**src/rtl/clock_time_keeper.sv**
```systemverilog
// HH:MM:SS BCD timekeeper with button-driven setting and blink/blank control
// for a 6-digit 7-segment display driver.
module clock_time_keeper #(
    parameter int CLK_RATE_HZ   = 390625,
    parameter int BLINK_RATE_HZ = 2
) (
    input  logic        clk,
    input  logic        reset,
    input  logic        btn_mode,
    input  logic        btn_inc,
    output logic [23:0] data,
    output logic [5:0]  digit_enable_mask,
    output logic [5:0]  decimal_point_enable_mask,
    output logic        second_tick
);

    localparam int BLINK_HALF = CLK_RATE_HZ / (2 * BLINK_RATE_HZ);
    localparam int PW = (CLK_RATE_HZ > 2) ? $clog2(CLK_RATE_HZ) : 1;
    localparam int BW = (BLINK_HALF > 2) ? $clog2(BLINK_HALF) : 1;
    localparam logic [PW-1:0] PRESC_MAX  = PW'(CLK_RATE_HZ - 1);
    localparam logic [PW-1:0] PRESC_HALF = PW'(CLK_RATE_HZ / 2);
    localparam logic [BW-1:0] BLINK_MAX  = BW'(BLINK_HALF - 1);

    typedef enum logic [1:0] {
        RUN         = 2'd0,
        SET_HOURS   = 2'd1,
        SET_MINUTES = 2'd2,
        SET_SECONDS = 2'd3
    } state_t;

    state_t         state_q, state_d;
    logic [PW-1:0]  presc_q, presc_d;
    logic [BW-1:0]  blink_cnt_q, blink_cnt_d;
    logic           blink_hidden_q, blink_hidden_d;
    logic [7:0]     sec_q, sec_d;
    logic [7:0]     min_q, min_d;
    logic [7:0]     hr_q, hr_d;
    logic           second_tick_q, second_tick_d;
    logic [5:0]     digit_en_q, digit_en_d;
    logic [5:0]     dp_en_q, dp_en_d;
    logic           wrap;

    // Two-digit BCD increments; both wrap to 00 without producing illegal codes.
    function automatic logic [7:0] bcd_inc60(input logic [7:0] v);
        if (v[3:0] != 4'd9)
            return {v[7:4], v[3:0] + 4'd1};
        else if (v[7:4] != 4'd5)
            return {v[7:4] + 4'd1, 4'd0};
        else
            return 8'h00;
    endfunction

    function automatic logic [7:0] bcd_inc24(input logic [7:0] v);
        if (v == 8'h23)
            return 8'h00;
        else if (v[3:0] == 4'd9)
            return {v[7:4] + 4'd1, 4'd0};
        else
            return {v[7:4], v[3:0] + 4'd1};
    endfunction

    always_comb begin
        state_d        = state_q;
        presc_d        = presc_q;
        blink_cnt_d    = blink_cnt_q;
        blink_hidden_d = blink_hidden_q;
        sec_d          = sec_q;
        min_d          = min_q;
        hr_d           = hr_q;

        wrap = (state_q == RUN) && (presc_q == PRESC_MAX);

        if (state_q == RUN)
            presc_d = wrap ? '0 : presc_q + PW'(1);
        else
            presc_d = '0;

        if (wrap) begin
            sec_d = bcd_inc60(sec_q);
            if (sec_q == 8'h59) begin
                min_d = bcd_inc60(min_q);
                if (min_q == 8'h59)
                    hr_d = bcd_inc24(hr_q);
            end
        end

        // Mode beats inc; any accepted press restarts the blink with the field visible.
        if (btn_mode) begin
            case (state_q)
                RUN:         state_d = SET_HOURS;
                SET_HOURS:   state_d = SET_MINUTES;
                SET_MINUTES: state_d = SET_SECONDS;
                default:     state_d = RUN;
            endcase
            blink_cnt_d    = '0;
            blink_hidden_d = 1'b0;
        end else if (btn_inc && state_q != RUN) begin
            case (state_q)
                SET_HOURS:   hr_d  = bcd_inc24(hr_q);
                SET_MINUTES: min_d = bcd_inc60(min_q);
                default:     sec_d = 8'h00;
            endcase
            blink_cnt_d    = '0;
            blink_hidden_d = 1'b0;
        end else if (state_q != RUN) begin
            if (blink_cnt_q == BLINK_MAX) begin
                blink_cnt_d    = '0;
                blink_hidden_d = ~blink_hidden_q;
            end else begin
                blink_cnt_d = blink_cnt_q + BW'(1);
            end
        end else begin
            blink_cnt_d    = '0;
            blink_hidden_d = 1'b0;
        end

        digit_en_d = 6'b111111;
        if (hr_q[7:4] == 4'd0)
            digit_en_d[5] = 1'b0;
        if (blink_hidden_q) begin
            case (state_q)
                SET_HOURS:   digit_en_d[5:4] = 2'b00;
                SET_MINUTES: digit_en_d[3:2] = 2'b00;
                SET_SECONDS: digit_en_d[1:0] = 2'b00;
                default:     ;
            endcase
        end

        dp_en_d = ((state_q != RUN) || (presc_q < PRESC_HALF)) ? 6'b010100 : 6'b000000;
        second_tick_d = wrap;
    end

    always_ff @(posedge clk) begin
        if (reset) begin
            state_q        <= RUN;
            presc_q        <= '0;
            blink_cnt_q    <= '0;
            blink_hidden_q <= 1'b0;
            sec_q          <= 8'h00;
            min_q          <= 8'h00;
            hr_q           <= 8'h00;
            second_tick_q  <= 1'b0;
            digit_en_q     <= 6'b011111;
            dp_en_q        <= 6'b010100;
        end else begin
            state_q        <= state_d;
            presc_q        <= presc_d;
            blink_cnt_q    <= blink_cnt_d;
            blink_hidden_q <= blink_hidden_d;
            sec_q          <= sec_d;
            min_q          <= min_d;
            hr_q           <= hr_d;
            second_tick_q  <= second_tick_d;
            digit_en_q     <= digit_en_d;
            dp_en_q        <= dp_en_d;
        end
    end

    assign data                      = {hr_q, min_q, sec_q};
    assign digit_enable_mask         = digit_en_q;
    assign decimal_point_enable_mask = dp_en_q;
    assign second_tick               = second_tick_q;

endmodule
```
**config.mk**
```make
export PLATFORM = asap7
export DESIGN_NAME = clock_time_keeper
export DESIGN_NICKNAME = d
export VERILOG_FILES = /design/src/rtl/clock_time_keeper.sv
export SDC_FILE = /design/constraint.sdc
export NUM_CORES = 1
export LEC_CHECK = 0
export BUFFER_PORTS_ARGS = -buffer_cell BUFx2_ASAP7_75t_R
export CAP_MARGIN = 20
export CORE_UTILIZATION = 35
export CORNER = WC
export CTS_CLUSTER_DIAMETER = 25
export DETAILED_ROUTE_END_ITERATION = 8
export GPL_TIMING_DRIVEN = 0
export PLACE_DENSITY_LB_ADDON = 0.12
export SLEW_MARGIN = 20
export SYNTH_ARGS = -nofsm -noshare
export SYNTH_HDL_FRONTEND = slang
export SYNTH_SLANG_ARGS = --single-unit
```
**constraint.sdc**
```tcl
# times in ps, capacitances in fF
create_clock -name clk -period 1290 [get_ports clk]
set_clock_uncertainty 10 [all_clocks]
set_input_delay 64.5 -clock clk [delete_from_list [all_inputs] [get_ports clk]]
set_output_delay 64.5 -clock clk [all_outputs]
set_load 10 [all_outputs]
```
Yosys cells after proc, flatten, opt, wreduce, memory -nomap -nowiden
Cells that the tools add are included.
{ "totals": {"reg_bits": 76, "wordCells": 75} }
{ "classes": {"add_sub_neg": 8, "magnitude_cmp": 1, "eq_ne": 13, "muxes": 28, "n_bitwise": 3, "reduce_logical": 11} }
{ "ops": {"columns": ["cell", "n"], "rows": [
  ["two-way mux 8 bit", 21],
  ["adder 4 x 1 -> 4 bit, second input constant", 6],
  ["adder 19 x 1 -> 19 bit, second input constant", 1],
  ["== test 19 bit, second input constant", 1],
  ["less-than comparator 19 x 18 -> 1 bit, second input constant", 1],
  ["adder 17 x 1 -> 17 bit, second input constant", 1],
  ["== test 17 bit, second input constant", 1],
  ["== test 8 x 7 -> 1 bit, second input constant", 2],
  ["== test 8 x 6 -> 1 bit, second input constant", 1],
  ["!= test 4 x 3 -> 1 bit, second input constant", 2],
  ["!= test 4 bit, second input constant", 2],
  ["two-way mux 2 bit", 3],
  ["two-way mux 6 bit", 1],
  ["one-hot mux 2 bit (3 select lines)", 1],
  ["two-way mux 5 bit", 1],
  ["OR reduction 5 bit", 1],
  ["== test 2 bit, second input constant", 2],
  ["== test 4 bit, second input constant", 1],
  ["logical NOT 4 bit", 1],
  ["OR reduction 2 bit", 2],
  ["OR reduction 4 bit", 1],
  ["NOT 1 bit", 3],
  ["OR reduction 3 bit", 1],
  ["== test 2 x 1 -> 1 bit, second input constant", 1],
  ["other kinds (5)", 6]
]} }

Longest topological paths before layout
Gate-level depths: netlist of the first run.
{ "logic_depth": {"ltp_word": 9, "ltp_mapped": 8} }

Worst setup path before layout of the first run
OpenSTA, ideal clock, no wires.
{ "synth_timing": {"path_type": "flip-flop to flip-flop", "from": "register presc_q[1]", "to": "register presc_q[15]", "setup_ps": 26.9, "t_arrival_ps": 542.7, "setup_slack_ps": 710.5, "stages_incl_launch_ff": 9, "synth_period_minus_slack_ps": 579.5, "cell_sequence": "DFFHQNx1 OR5x2 OR5x2 OR4x1 BUFx6f OR4x1 NAND2x1 OA211x2 BUFx6f"} }
{ "synth_via": {"elab_chain_cells": 3, "word_cells_on_any_way": 4} }
{ "synth_rtl": {"columns": ["element", "line_no", "text"], "rows": [
  ["start, declared", "32", "logic [PW-1:0] presc_q, presc_d;"],
  ["start signal, assigned", "147", "presc_q <= presc_d;"],
  ["parallel branches: the longest is 3 deep, another holds adder 19 x 1 -> 19 bit", null, null]
]} }
Several ways; the timed one is not identified.
A chain may end at the register's enable or synchronous reset.

Final worst setup path of the first run
Same ends and word-level chain as after synthesis.

==> results of run 1 <==
routing by layer:
layer,wire (µm),vias to the layer above,global-route usage
M1,-,1457,-
M5,19,0,0.01670
M2,390,1819,0.1296
M3,404,152,0.1079
M6,0,0,0
M7,0,-,0
M4,70,31,0.02934
registers in the layout (all words and copies together), names as in the netlist, 2 cells and up:
| signal | count |
|---|---|
| presc_q | 19 |
| blink_cnt_q | 17 |
| hr_q | 8 |
| min_q | 8 |
| sec_q | 8 |
| digit_enable_mask | 4 |
| state_q | 2 |
cells in the mapped netlist:
| cell | n | area [µm²] |
|---|---|---|
| DFFHQNx1 | 69 | 20.12 |
| INVx1 | 53 | 2.318 |
| AND3x1 | 46 | 4.024 |
| NAND2x1 | 24 | 2.100 |
| OR4x1 | 23 | 2.347 |
| OR3x1 | 22 | 1.925 |
| AND2x2 | 20 | 1.750 |
| AO21x1 | 20 | 1.750 |
| BUFx2 | 20 | 1.458 |
| OR2x2 | 14 | 1.225 |
| NOR2x1 | 13 | 1.137 |
| OA21x2 | 8 | 0.8165 |
| OAI21x1 | 8 | 0.9331 |
| OR5x1 | 7 | 0.8165 |
| XOR2x2 | 7 | 1.123 |
| AND4x1 | 6 | 0.6124 |
| AND5x1 | 6 | 0.6998 |
| XNOR2x2 | 6 | 0.9623 |
| AOI21x1 | 4 | 0.4666 |
| OA211x2 | 4 | 0.4666 |
| AO32x1 | 3 | 0.3499 |
| AO31x2 | 2 | 0.4666 |
| BUFx6f | 2 | 0.2916 |
| OR2x4 | 2 | 0.2333 |
| OR4x2 | 2 | 0.2333 |
| OR5x2 | 2 | 0.2624 |
| AND3x2 | 1 | 0.1021 |
| NOR2x2 | 1 | 0.1458 |
| NOR3x1 | 1 | 0.1604 |
| OA31x2 | 1 | 0.2187 |
| TIELOx1 | 1 | 0.04374 |
| XNOR2x1 | 1 | 0.1750 |
final timing paths:
kind               from           to  slack (ps)  cells after the start
min reg2reg     hr_q[4]      hr_q[4]          82                      1
max          presc_q[1]  presc_q[15]         688                      8
max reg2reg  presc_q[1]  presc_q[15]         688                      8
min            btn_mode   state_q[1]          32                      3
tightest hold or removal path, stage by stage:
cell and delay, ps:
BUFx2 33, AO21x1 34, AND3x1 23
final cells by class:
class                           count  area share
Clock buffer                       14     0.02884
Sequential cell                    69      0.3553
Inverter                           53     0.04094
Buffer                             22     0.03090
Tap cell                           86     0.04428
Multi-Input combinational cell    254      0.4503
Tie cell                            4    0.003090
Timing Repair Buffer               36     0.04634
cell families (layout without fill, tap and decap cells):
| family | after synthesis | count (layout) | share of synthesized area |
|---|---|---|---|
| AO/OA/AOI/OAI | 50 | 50 | 0.1099 |
| buffers and inverters | 75 | 125 | 0.08179 |
| other | 1 | 4 | 0.0008795 |
| flip-flops | 69 | 69 | 0.4046 |
| XOR/XNOR | 14 | 14 | 0.04544 |
| AND/OR/NAND/NOR | 190 | 190 | 0.3574 |
power breakdown:
part	switching [mW]	internal (mW)
clock network	0.0162	0.0176
registers	0.000598	0.0503
logic	0.00337	0.00194
through the flow:
| stage | total power [mW] | instance area, µm² | utilization |
|---|---|---|---|
| after floorplan | 0.05787 | 49.86 | - |
| after CTS | 0.09190 | 56.63 | 0.4106 |
| after detailed placement | 0.05889 | 55.00 | 0.3987 |
| after global placement | 0.05890 | 55.00 | 0.3987 |
| after global routing | 0.09378 | 56.63 | 0.4106 |
| final | 0.09082 | 56.63 | 0.4106 |
==> results.md, run 1 <==
* Status: finished, final reports clean
* Worst-skew pair later-pin latency at 91 ps
* Seq/Total Area, Yosys at 0.4046
* Starting Density at 0.3606
* Crit path max-delay family: simple AND/OR/NAND/NOR gates
* CP Max Fanout at 7
* Post-layout min period at 602.0 ps
* Most common cell after layout, fill and taps aside: DFFHQNx1
* CTS resizes at 0
* Fin Setup TNS at 0 ps
* DRC at 0
* Period utilisation layout at 0.4666
* PwrDens at 1604 nW/µm²
* Postcts setup bufs at 0
* Synth cell types at 32
* CTS buffer count at 9
* Largest stage delay, worst path at 111 ps
* Chip height at 13.92 µm
* Worst setup EP type: flip-flop
* Crit path buf inv count at 2
* Port bufs at 36
* WP data arrival at 666 ps
* Register area at 20.12 µm²
* Synthesized cell area at 49.73 µm²
* Most frequent cells in the layout: DFFHQNx1, BUFx2, INVx1
* Layout Nets at 453
* Post-DP HPWL at 644.2 µm
* Core Area at 137.9 µm²
* Fillers at 736
* Max VDD drop at 0.5176 mV
* CTS tree: built
* Largest net degree at the start of global routing at 11
* Ports at 41
* Share of cells above drive strength 1 at 0.3142
* Detailed-route via count at 3459
* Htree depth at 3
* Crit-path cells: OR5x2 > OR5x2 > OR4x1 > BUFx6f > OR4x1 > NAND2x1 > OA211x2 > BUFx6f
* CP Class: reg2reg
* Final setup viols at 0
* First-pass GRT wire length at 1459 µm
* CTS max path bufs at 2
* Ant diodes at 0
* Hold Slack at 31.79 ps
* Setup ws final at 688.0 ps
* Max Slew Vio Count at 0
* Width of the die at 13.92 µm
* Worst EP required at 1354 ps
* Max-slew headroom at 0.6414
* Syn avg cell area at 0.1246 µm²
* CP max-delay cell: DFFHQNx1
* Wire per inst at 1.643 µm
* Sink Count at 69
* Routability congestion estimate at 0.5150
* Final hold vios at 0
* Pre-CTS setup slack at 688.2 ps
* Vias in the first global route at 3308
* Leak at 752.1 nW
* Max Cap Viol at 0
* Worst Max-Slew Pin Slew at 114.7 ps
* Mapped Cells at 399
* Fmax achieved at 1661 MHz
* Overflow after GRT at 0
* DRT Pass-1 Iters at 4
* Layout Cells excl Fill at 538
* Via density at 6.429
* Synth-to-Final Area Change at 13.87%
* Row cnt at 43
* Root buffer cell: BUFx4
* Final WL at 884 µm
* DP Cell Count at 524
* YS warnings at 1
* Die ar. at 193.8 µm²
* 1st-iter DRT viols at 66
* Global-route usage over all layers at 0.05771
* Reg clk slew, reported paths at 31 ps
* CP Launch Type: flip-flop
* Area of the multi-input gates at 25.50 µm²
* Yosys reg bits at 69
* RSZ-0062 raised after global routing: false
* Hold Path Class: in2reg
* Hold_buf cts at 0
* Final ANT Viol Nets at 0
(Power assumes the default switching activity.)
==> run 2, diff against run 1 <==
==> constraint.sdc (replaced) <==
# times in ps, capacitances in fF
create_clock -name clk -period 540 [get_ports clk]
set_clock_uncertainty 10 [all_clocks]
set_input_delay 27 -clock clk [delete_from_list [all_inputs] [get_ports clk]]
set_output_delay 27 -clock clk [all_outputs]
set_load 10 [all_outputs]
==> results.md, run 2 (synthesis results as in run 1) <==
* Status: finished, final reports clean
* Routability congestion estimate at 0.5191 (+0.80%)
* Largest net degree at the start of global routing at 13 (+2)
* Overflow after GRT at 0 (unchanged)
* PwrDens at 4232 nW/µm² (+160%)
* Share of cells above drive strength 1 at 0.3556 (+0.04149)
* Register area at 20.12 µm² (unchanged)
* Ant diodes at 0 (unchanged)
* Leak at 807.4 nW (+7.4%)
* RSZ-0062 raised after global routing: true
* Period utilisation layout at 0.9779 (+0.5113)
* Die ar. at 193.8 µm² (unchanged)
* Htree depth at 3 (unchanged)
* DRC at 0 (unchanged)
* Fin Setup TNS at 0 ps (unchanged)
* M4 routed WL at 71 µm (+1.4%)
* CTS max path bufs at 2 (unchanged)
* Layout Nets at 477 (+5.3%)
* Chip height at 13.92 µm (unchanged)
* Wire per inst at 1.613 µm (-1.8%)
* Fillers at 718 (-2.4%)
* Worst Max-Slew Pin Slew at 114.9 ps (+0.1252 ps)
* Vias in the first global route at 3366 (+1.8%)
* Total power at 251.1 µW (+180%)
* Max Cap Viol at 0 (unchanged)
* Regs by FF count: presc_q: 19 flops, blink_cnt_q: 17 flops
* Core Area at 137.9 µm² (unchanged)
* Port bufs at 36 (unchanged)
* Max VDD drop at 1.834 mV (+250%)
* Global-route usage over all layers at 0.05939 (+0.001681)
* Starting Density at 0.3606 (unchanged)
* Max-slew headroom at 0.6410 (about the same)
* Via density at 6.285 (-2.2%)
* Final hold vios at 0 (unchanged)
* Top cell by count, worst path: BUFx2
* Largest register FFs at 19 (unchanged)
* DRT Pass-1 Iters at 4 (unchanged)
* Crit path max-delay family: simple AND/OR/NAND/NOR gates
* Width of the die at 13.92 µm (unchanged)
* CP Launch Type: flip-flop
* Crit-path cells: NAND2x1 > OR5x1 > OR4x1 > BUFx2 > OA21x2 > OR3x1 > OA211x2 > BUFx2
* Worst-skew pair later-pin latency at 92 ps (about the same)
* Final WL at 910 µm (+2.9%)
* Area of the multi-input gates at 25.50 µm² (unchanged)
* Fmax achieved at 1894 MHz (+14%)
* CP Max Fanout at 8 (+1)
* Crit path buf inv count at 2 (unchanged)
* 1st-iter DRT viols at 73 (+11%)
* Most frequent cells in the layout: BUFx2, DFFHQNx1, INVx1
* Synth-to-Final Area Change at 19.32%
* CTS tree: built
* Max Slew Vio Count at 0 (unchanged)
* CP Class: reg2reg
* Detailed-route via count at 3545 (+2.5%)
* Root buffer cell: BUFx4
* Largest stage delay, worst path at 112 ps (about the same)
* Final ANT Viol Nets at 0 (unchanged)
* Reg clk slew, reported paths at 35 ps (+4 ps)
* Worst EP required at 618 ps (-736 ps)
* Final setup viols at 0 (unchanged)
* Post-DP HPWL at 649.2 µm (+0.78%)
* Most common cell after layout, fill and taps aside: BUFx2
* Register bank with the most flops: presc_q
* WP data arrival at 607 ps (-59 ps)
* CP max-delay cell: DFFHQNx1
* First-pass GRT wire length at 1504 µm (+3.1%)
* Hold Slack at 15.70 ps (-16.09 ps)
* CTS buffer count at 9 (unchanged)
* M2 WL at 406 µm (+4.1%)
* Ports at 41 (unchanged)
* Worst setup EP type: flip-flop
* Sink Count at 69 (unchanged)
* WL M3 at 410 µm (+1.5%)
* Post-layout min period at 528.1 ps (-73.89 ps)
* Row cnt at 43 (unchanged)
* Hold Path Class: in2reg
run 2: metal layers:
layer  GRT usage  up-vias  share of wire
M1             -     1507              -
M2        0.1408     1861           0.45
M3        0.1082      149           0.45
M4       0.02093       28          0.078
M5       0.02205        0          0.022
M6             0        0              0
M7             0        -              0
run 2: area by class of cell:
| cell class | count | share of cell area |
|---|---|---|
| sequential | 69 | 0.3391 |
| clock buffer | 14 | 0.04054 |
| inverter | 53 | 0.03956 |
| multi-input combinational | 254 | 0.4297 |
| clock inverter | 2 | 0.002457 |
| tie | 4 | 0.002948 |
| tap | 86 | 0.04226 |
| timing repair buffer | 61 | 0.07641 |
| buffer | 21 | 0.02703 |
run 2: worst paths after layout:
check	from	slack (ps)	cells past startpoint	to
min	btn_inc	16	5	blink_cnt_q[12]
min reg2reg	hr_q[4]	81	1	hr_q[4]
max	state_q[1]	12	8	min_q[6]
max reg2reg	state_q[1]	12	8	min_q[6]
run 2: worst min-delay path: stages:
cell and delay [ps]:
BUFx2 23, OR3x1 23, AO21x1 20, INVx1 20
AND3x1 28
run 2: power by group:
part / internal, mW / switching (mW) / leakage (nW) / total [mW]
Sequential: 0.120 / 0.000736 / 177 / 0.121
Clock: 0.0718 / 0.0431 / 49.5 / 0.115
Combinational: 0.00573 / 0.00898 / 581 / 0.0153
run 2: per-stage QoR:
step                      area [µm²]  utilization  setup slack (ps)  cells
after floorplan                49.89            -            -36.77    402
after global placement         55.02       0.3989            -59.81    524
after detailed placement       55.02       0.3989            -59.48    524
after CTS                      59.05       0.4281            0.3541    559
after global routing           59.34       0.4302            -4.117    564
final                          59.34       0.4302             11.91    564
run 2: timing repair:
action                                  in CTS  in global routing
setup buffers                               17                  6
endpoints found under the setup margin      10                  8
resized for setup                            0                  0
endpoints found under the hold margin        4                  0
pin swaps                                    5                  6
hold buffers                                 2                  0
==> run 3, diff against run 2 <==
--- a/config.mk
+++ b/config.mk
@@ -10,9 +10,11 @@
 export CORE_UTILIZATION = 35
 export CORNER = WC
 export CTS_CLUSTER_DIAMETER = 25
+export CTS_CLUSTER_SIZE = 14
 export DETAILED_ROUTE_END_ITERATION = 8
 export GPL_TIMING_DRIVEN = 0
 export PLACE_DENSITY_LB_ADDON = 0.12
+export SETUP_SLACK_MARGIN = 15.0
 export SLEW_MARGIN = 20
 export SYNTH_ARGS = -nofsm -noshare
 export SYNTH_HDL_FRONTEND = slang
==> results.md, run 3 (synthesis results as in run 1) <==
* Port bufs at 36 (unchanged)
* Width of the die at 13.92 µm (unchanged)
* CP Max Fanout at 4 (-4)
* Final core utilization at 0.4352 (+0.004968)
* Pre-CTS setup slack at -56.56 ps (+2.923 ps)
* Crit-path cells: OR5x2 > OR5x2 > OR4x1 > BUFx6f > BUFx6f > OR4x1 > XNOR2x1 > AND2x2
* Htree depth at 3 (unchanged)
* Share of cells above drive strength 1 at 0.3678 (+0.01212)
* Worst r2r src: presc_q[2]
* Post-DP Area at 55.05 µm² (about the same)
* Fillers at 697 (-2.9%)
* PwrDens at 4261 nW/µm² (+0.69%)
* 1st-iter DRT viols at 64 (-12%)
* Post-DP HPWL at 646.2 µm (-0.46%)
* Post-route cell area at 60.03 µm² (+1.2%)
* Hold Path Class: in2reg
* Overflow after GRT at 0 (unchanged)
* Final hold vios at 0 (unchanged)
* Largest register FFs at 19 (unchanged)
* Starting Density at 0.3606 (unchanged)
* CP Launch Type: flip-flop
* Row cnt at 43 (unchanged)
* Final ANT Viol Nets at 0 (unchanged)
* RSZ-0062 raised after global routing: true
* Register bank with the most flops: presc_q
* CTS tree: built
* Ports at 41 (unchanged)
* Die ar. at 193.8 µm² (unchanged)
* Wire per inst at 1.640 µm (+1.7%)
* Final WL at 935 µm (+2.7%)
* Period utilisation layout at 0.9876 (+0.009680)
* First-pass GRT wire length at 1540 µm (+2.4%)
* Synth-to-Final Area Change at 20.70%
* Via density at 6.428 (+2.3%)
* Worst EP required at 604 ps (-15 ps)
* Layout Nets at 483 (+1.3%)
* R2r setup slk at 7 ps (-5 ps)
* Max Cap Viol at 0 (unchanged)
* Leak at 826.8 nW (+2.4%)
* Largest stage delay, worst path at 91 ps (-20 ps)
* Detailed-route via count at 3664 (+3.4%)
* Ant diodes at 0 (unchanged)
* Worst Max-Slew Pin Slew at 108.5 ps (-6.350 ps)
* WP data arrival at 597 ps (-9 ps)
* Core Area at 137.9 µm² (unchanged)
* R2R cell count at 8 (unchanged)
* Max-slew headroom at 0.6609 (+0.01984)
* Crit path to: presc_q[18]
* Reg clk slew, reported paths at 36 ps (about the same)
* Max Slew Vio Count at 0 (unchanged)
* CP max-delay cell: OR5x2
* Worst setup EP type: flip-flop
* Chip height at 13.92 µm (unchanged)
* Crit path max-delay family: simple AND/OR/NAND/NOR gates
* Capturing point of the worst reg2reg path: presc_q[18]
* Most common cell after layout, fill and taps aside: BUFx2
* Setup ws final at 6.684 ps (-5.227 ps)
* CTS buffer count at 9 (unchanged)
* Worst-skew pair later-pin latency at 93 ps (+2 ps)
* Vias in the first global route at 3427 (+1.8%)
* Post-layout min period at 533.3 ps (+5.227 ps)
* Largest net degree at the start of global routing at 13 (unchanged)
* CP startpoint: presc_q[2]
* Global-route usage over all layers at 0.06117 (+0.001783)
* Routability congestion estimate at 0.5425 (+4.5%)
* Root buffer cell: BUFx4
* DRC at 0 (unchanged)
* Fmax achieved at 1875 MHz (-0.98%)
* DRT Pass-1 Iters at 3 (-1)
* CP Class: reg2reg
* Most frequent cells in the layout: BUFx2, DFFHQNx1, INVx1
* Max VDD drop at 1.704 mV (-7.1%)
* Regs by FF count: presc_q: 19 flops, blink_cnt_q: 17 flops
* Crit path buf inv count at 2 (unchanged)
* CTS max path bufs at 2 (unchanged)
* Sink Count at 69 (unchanged)
* Hold Slack at 13.73 ps (-1.971 ps)
* Total power at 255.8 µW (+1.9%)
* Status: finished, final reports clean
* WP depth at 8 (unchanged)
* Final setup viols at 0 (unchanged)
[run 3: worst min-delay path by stage]
stage | slack, ps | start | endpoint | depth (start not counted)
floorplan | 51 | reset | min_q[4] | 2
global placement | 81 | hr_q[4] | hr_q[4] | 1
detailed placement | 83 | hr_q[4] | hr_q[4] | 1
CTS | 11 | btn_inc | blink_cnt_q[12] | 5
global route | 12 | btn_mode | state_q[1] | 4
finish | 14 | btn_inc | blink_cnt_q[12] | 5
[run 3: stage by stage]
stage	TNS, ps	cells
after global placement	-129.7	524
final	0	570
after CTS	0	563
after floorplan	-45.53	402
after detailed placement	-119.0	524
after global routing	-10.57	570
[run 3: what timing repair did]
action,in CTS,in global routing
setup buffers,21,8
resized for setup,1,3
hold buffers,2,0
endpoints found under the setup margin,18,8
pin swaps,7,12
gates cloned,0,0
endpoints found under the hold margin,4,0
[run 3: worst register-to-register path, stage delays in order, from the launching register on]
cell      delay (ps)
DFFHQNx1          87
OR5x2             84
OR5x2             92
OR4x1             65
BUFx6f            32
BUFx6f            24
OR4x1             68
XNOR2x1           21
AND2x2            31
[run 3: report_power, final]
group	internal, mW	switching, mW	leakage (nW)	total, mW
combinational	0.00561	0.00918	598	0.0154
sequential	0.120	0.000653	177	0.121
clock	0.0756	0.0440	51.9	0.120
total	0.201	0.0538	827	0.256
[run 3: layout make-up]
class | instances | area [µm²] | area share
Multi-Input combinational cell | 254 | 25.50 | 0.4248
Clock buffer | 14 | 2.508 | 0.04178
Timing Repair Buffer | 67 | 5.074 | 0.08453
Inverter | 53 | 2.377 | 0.03959
Buffer | 21 | 1.618 | 0.02696
Tap cell | 86 | 2.508 | 0.04178
Tie cell | 4 | 0.1750 | 0.002915
Sequential cell | 69 | 20.12 | 0.3352
Clock inverter | 2 | 0.1458 | 0.002429
[run 3: routing by layer]
metal  up-vias  track usage  routed length [µm]
M7           -            0                   0
M6           0            0                   0
M5           0      0.01777                  25
M4          36      0.02975                  70
M3         165       0.1161                 431
M2        1944       0.1365                 408
M1        1519            -                   -
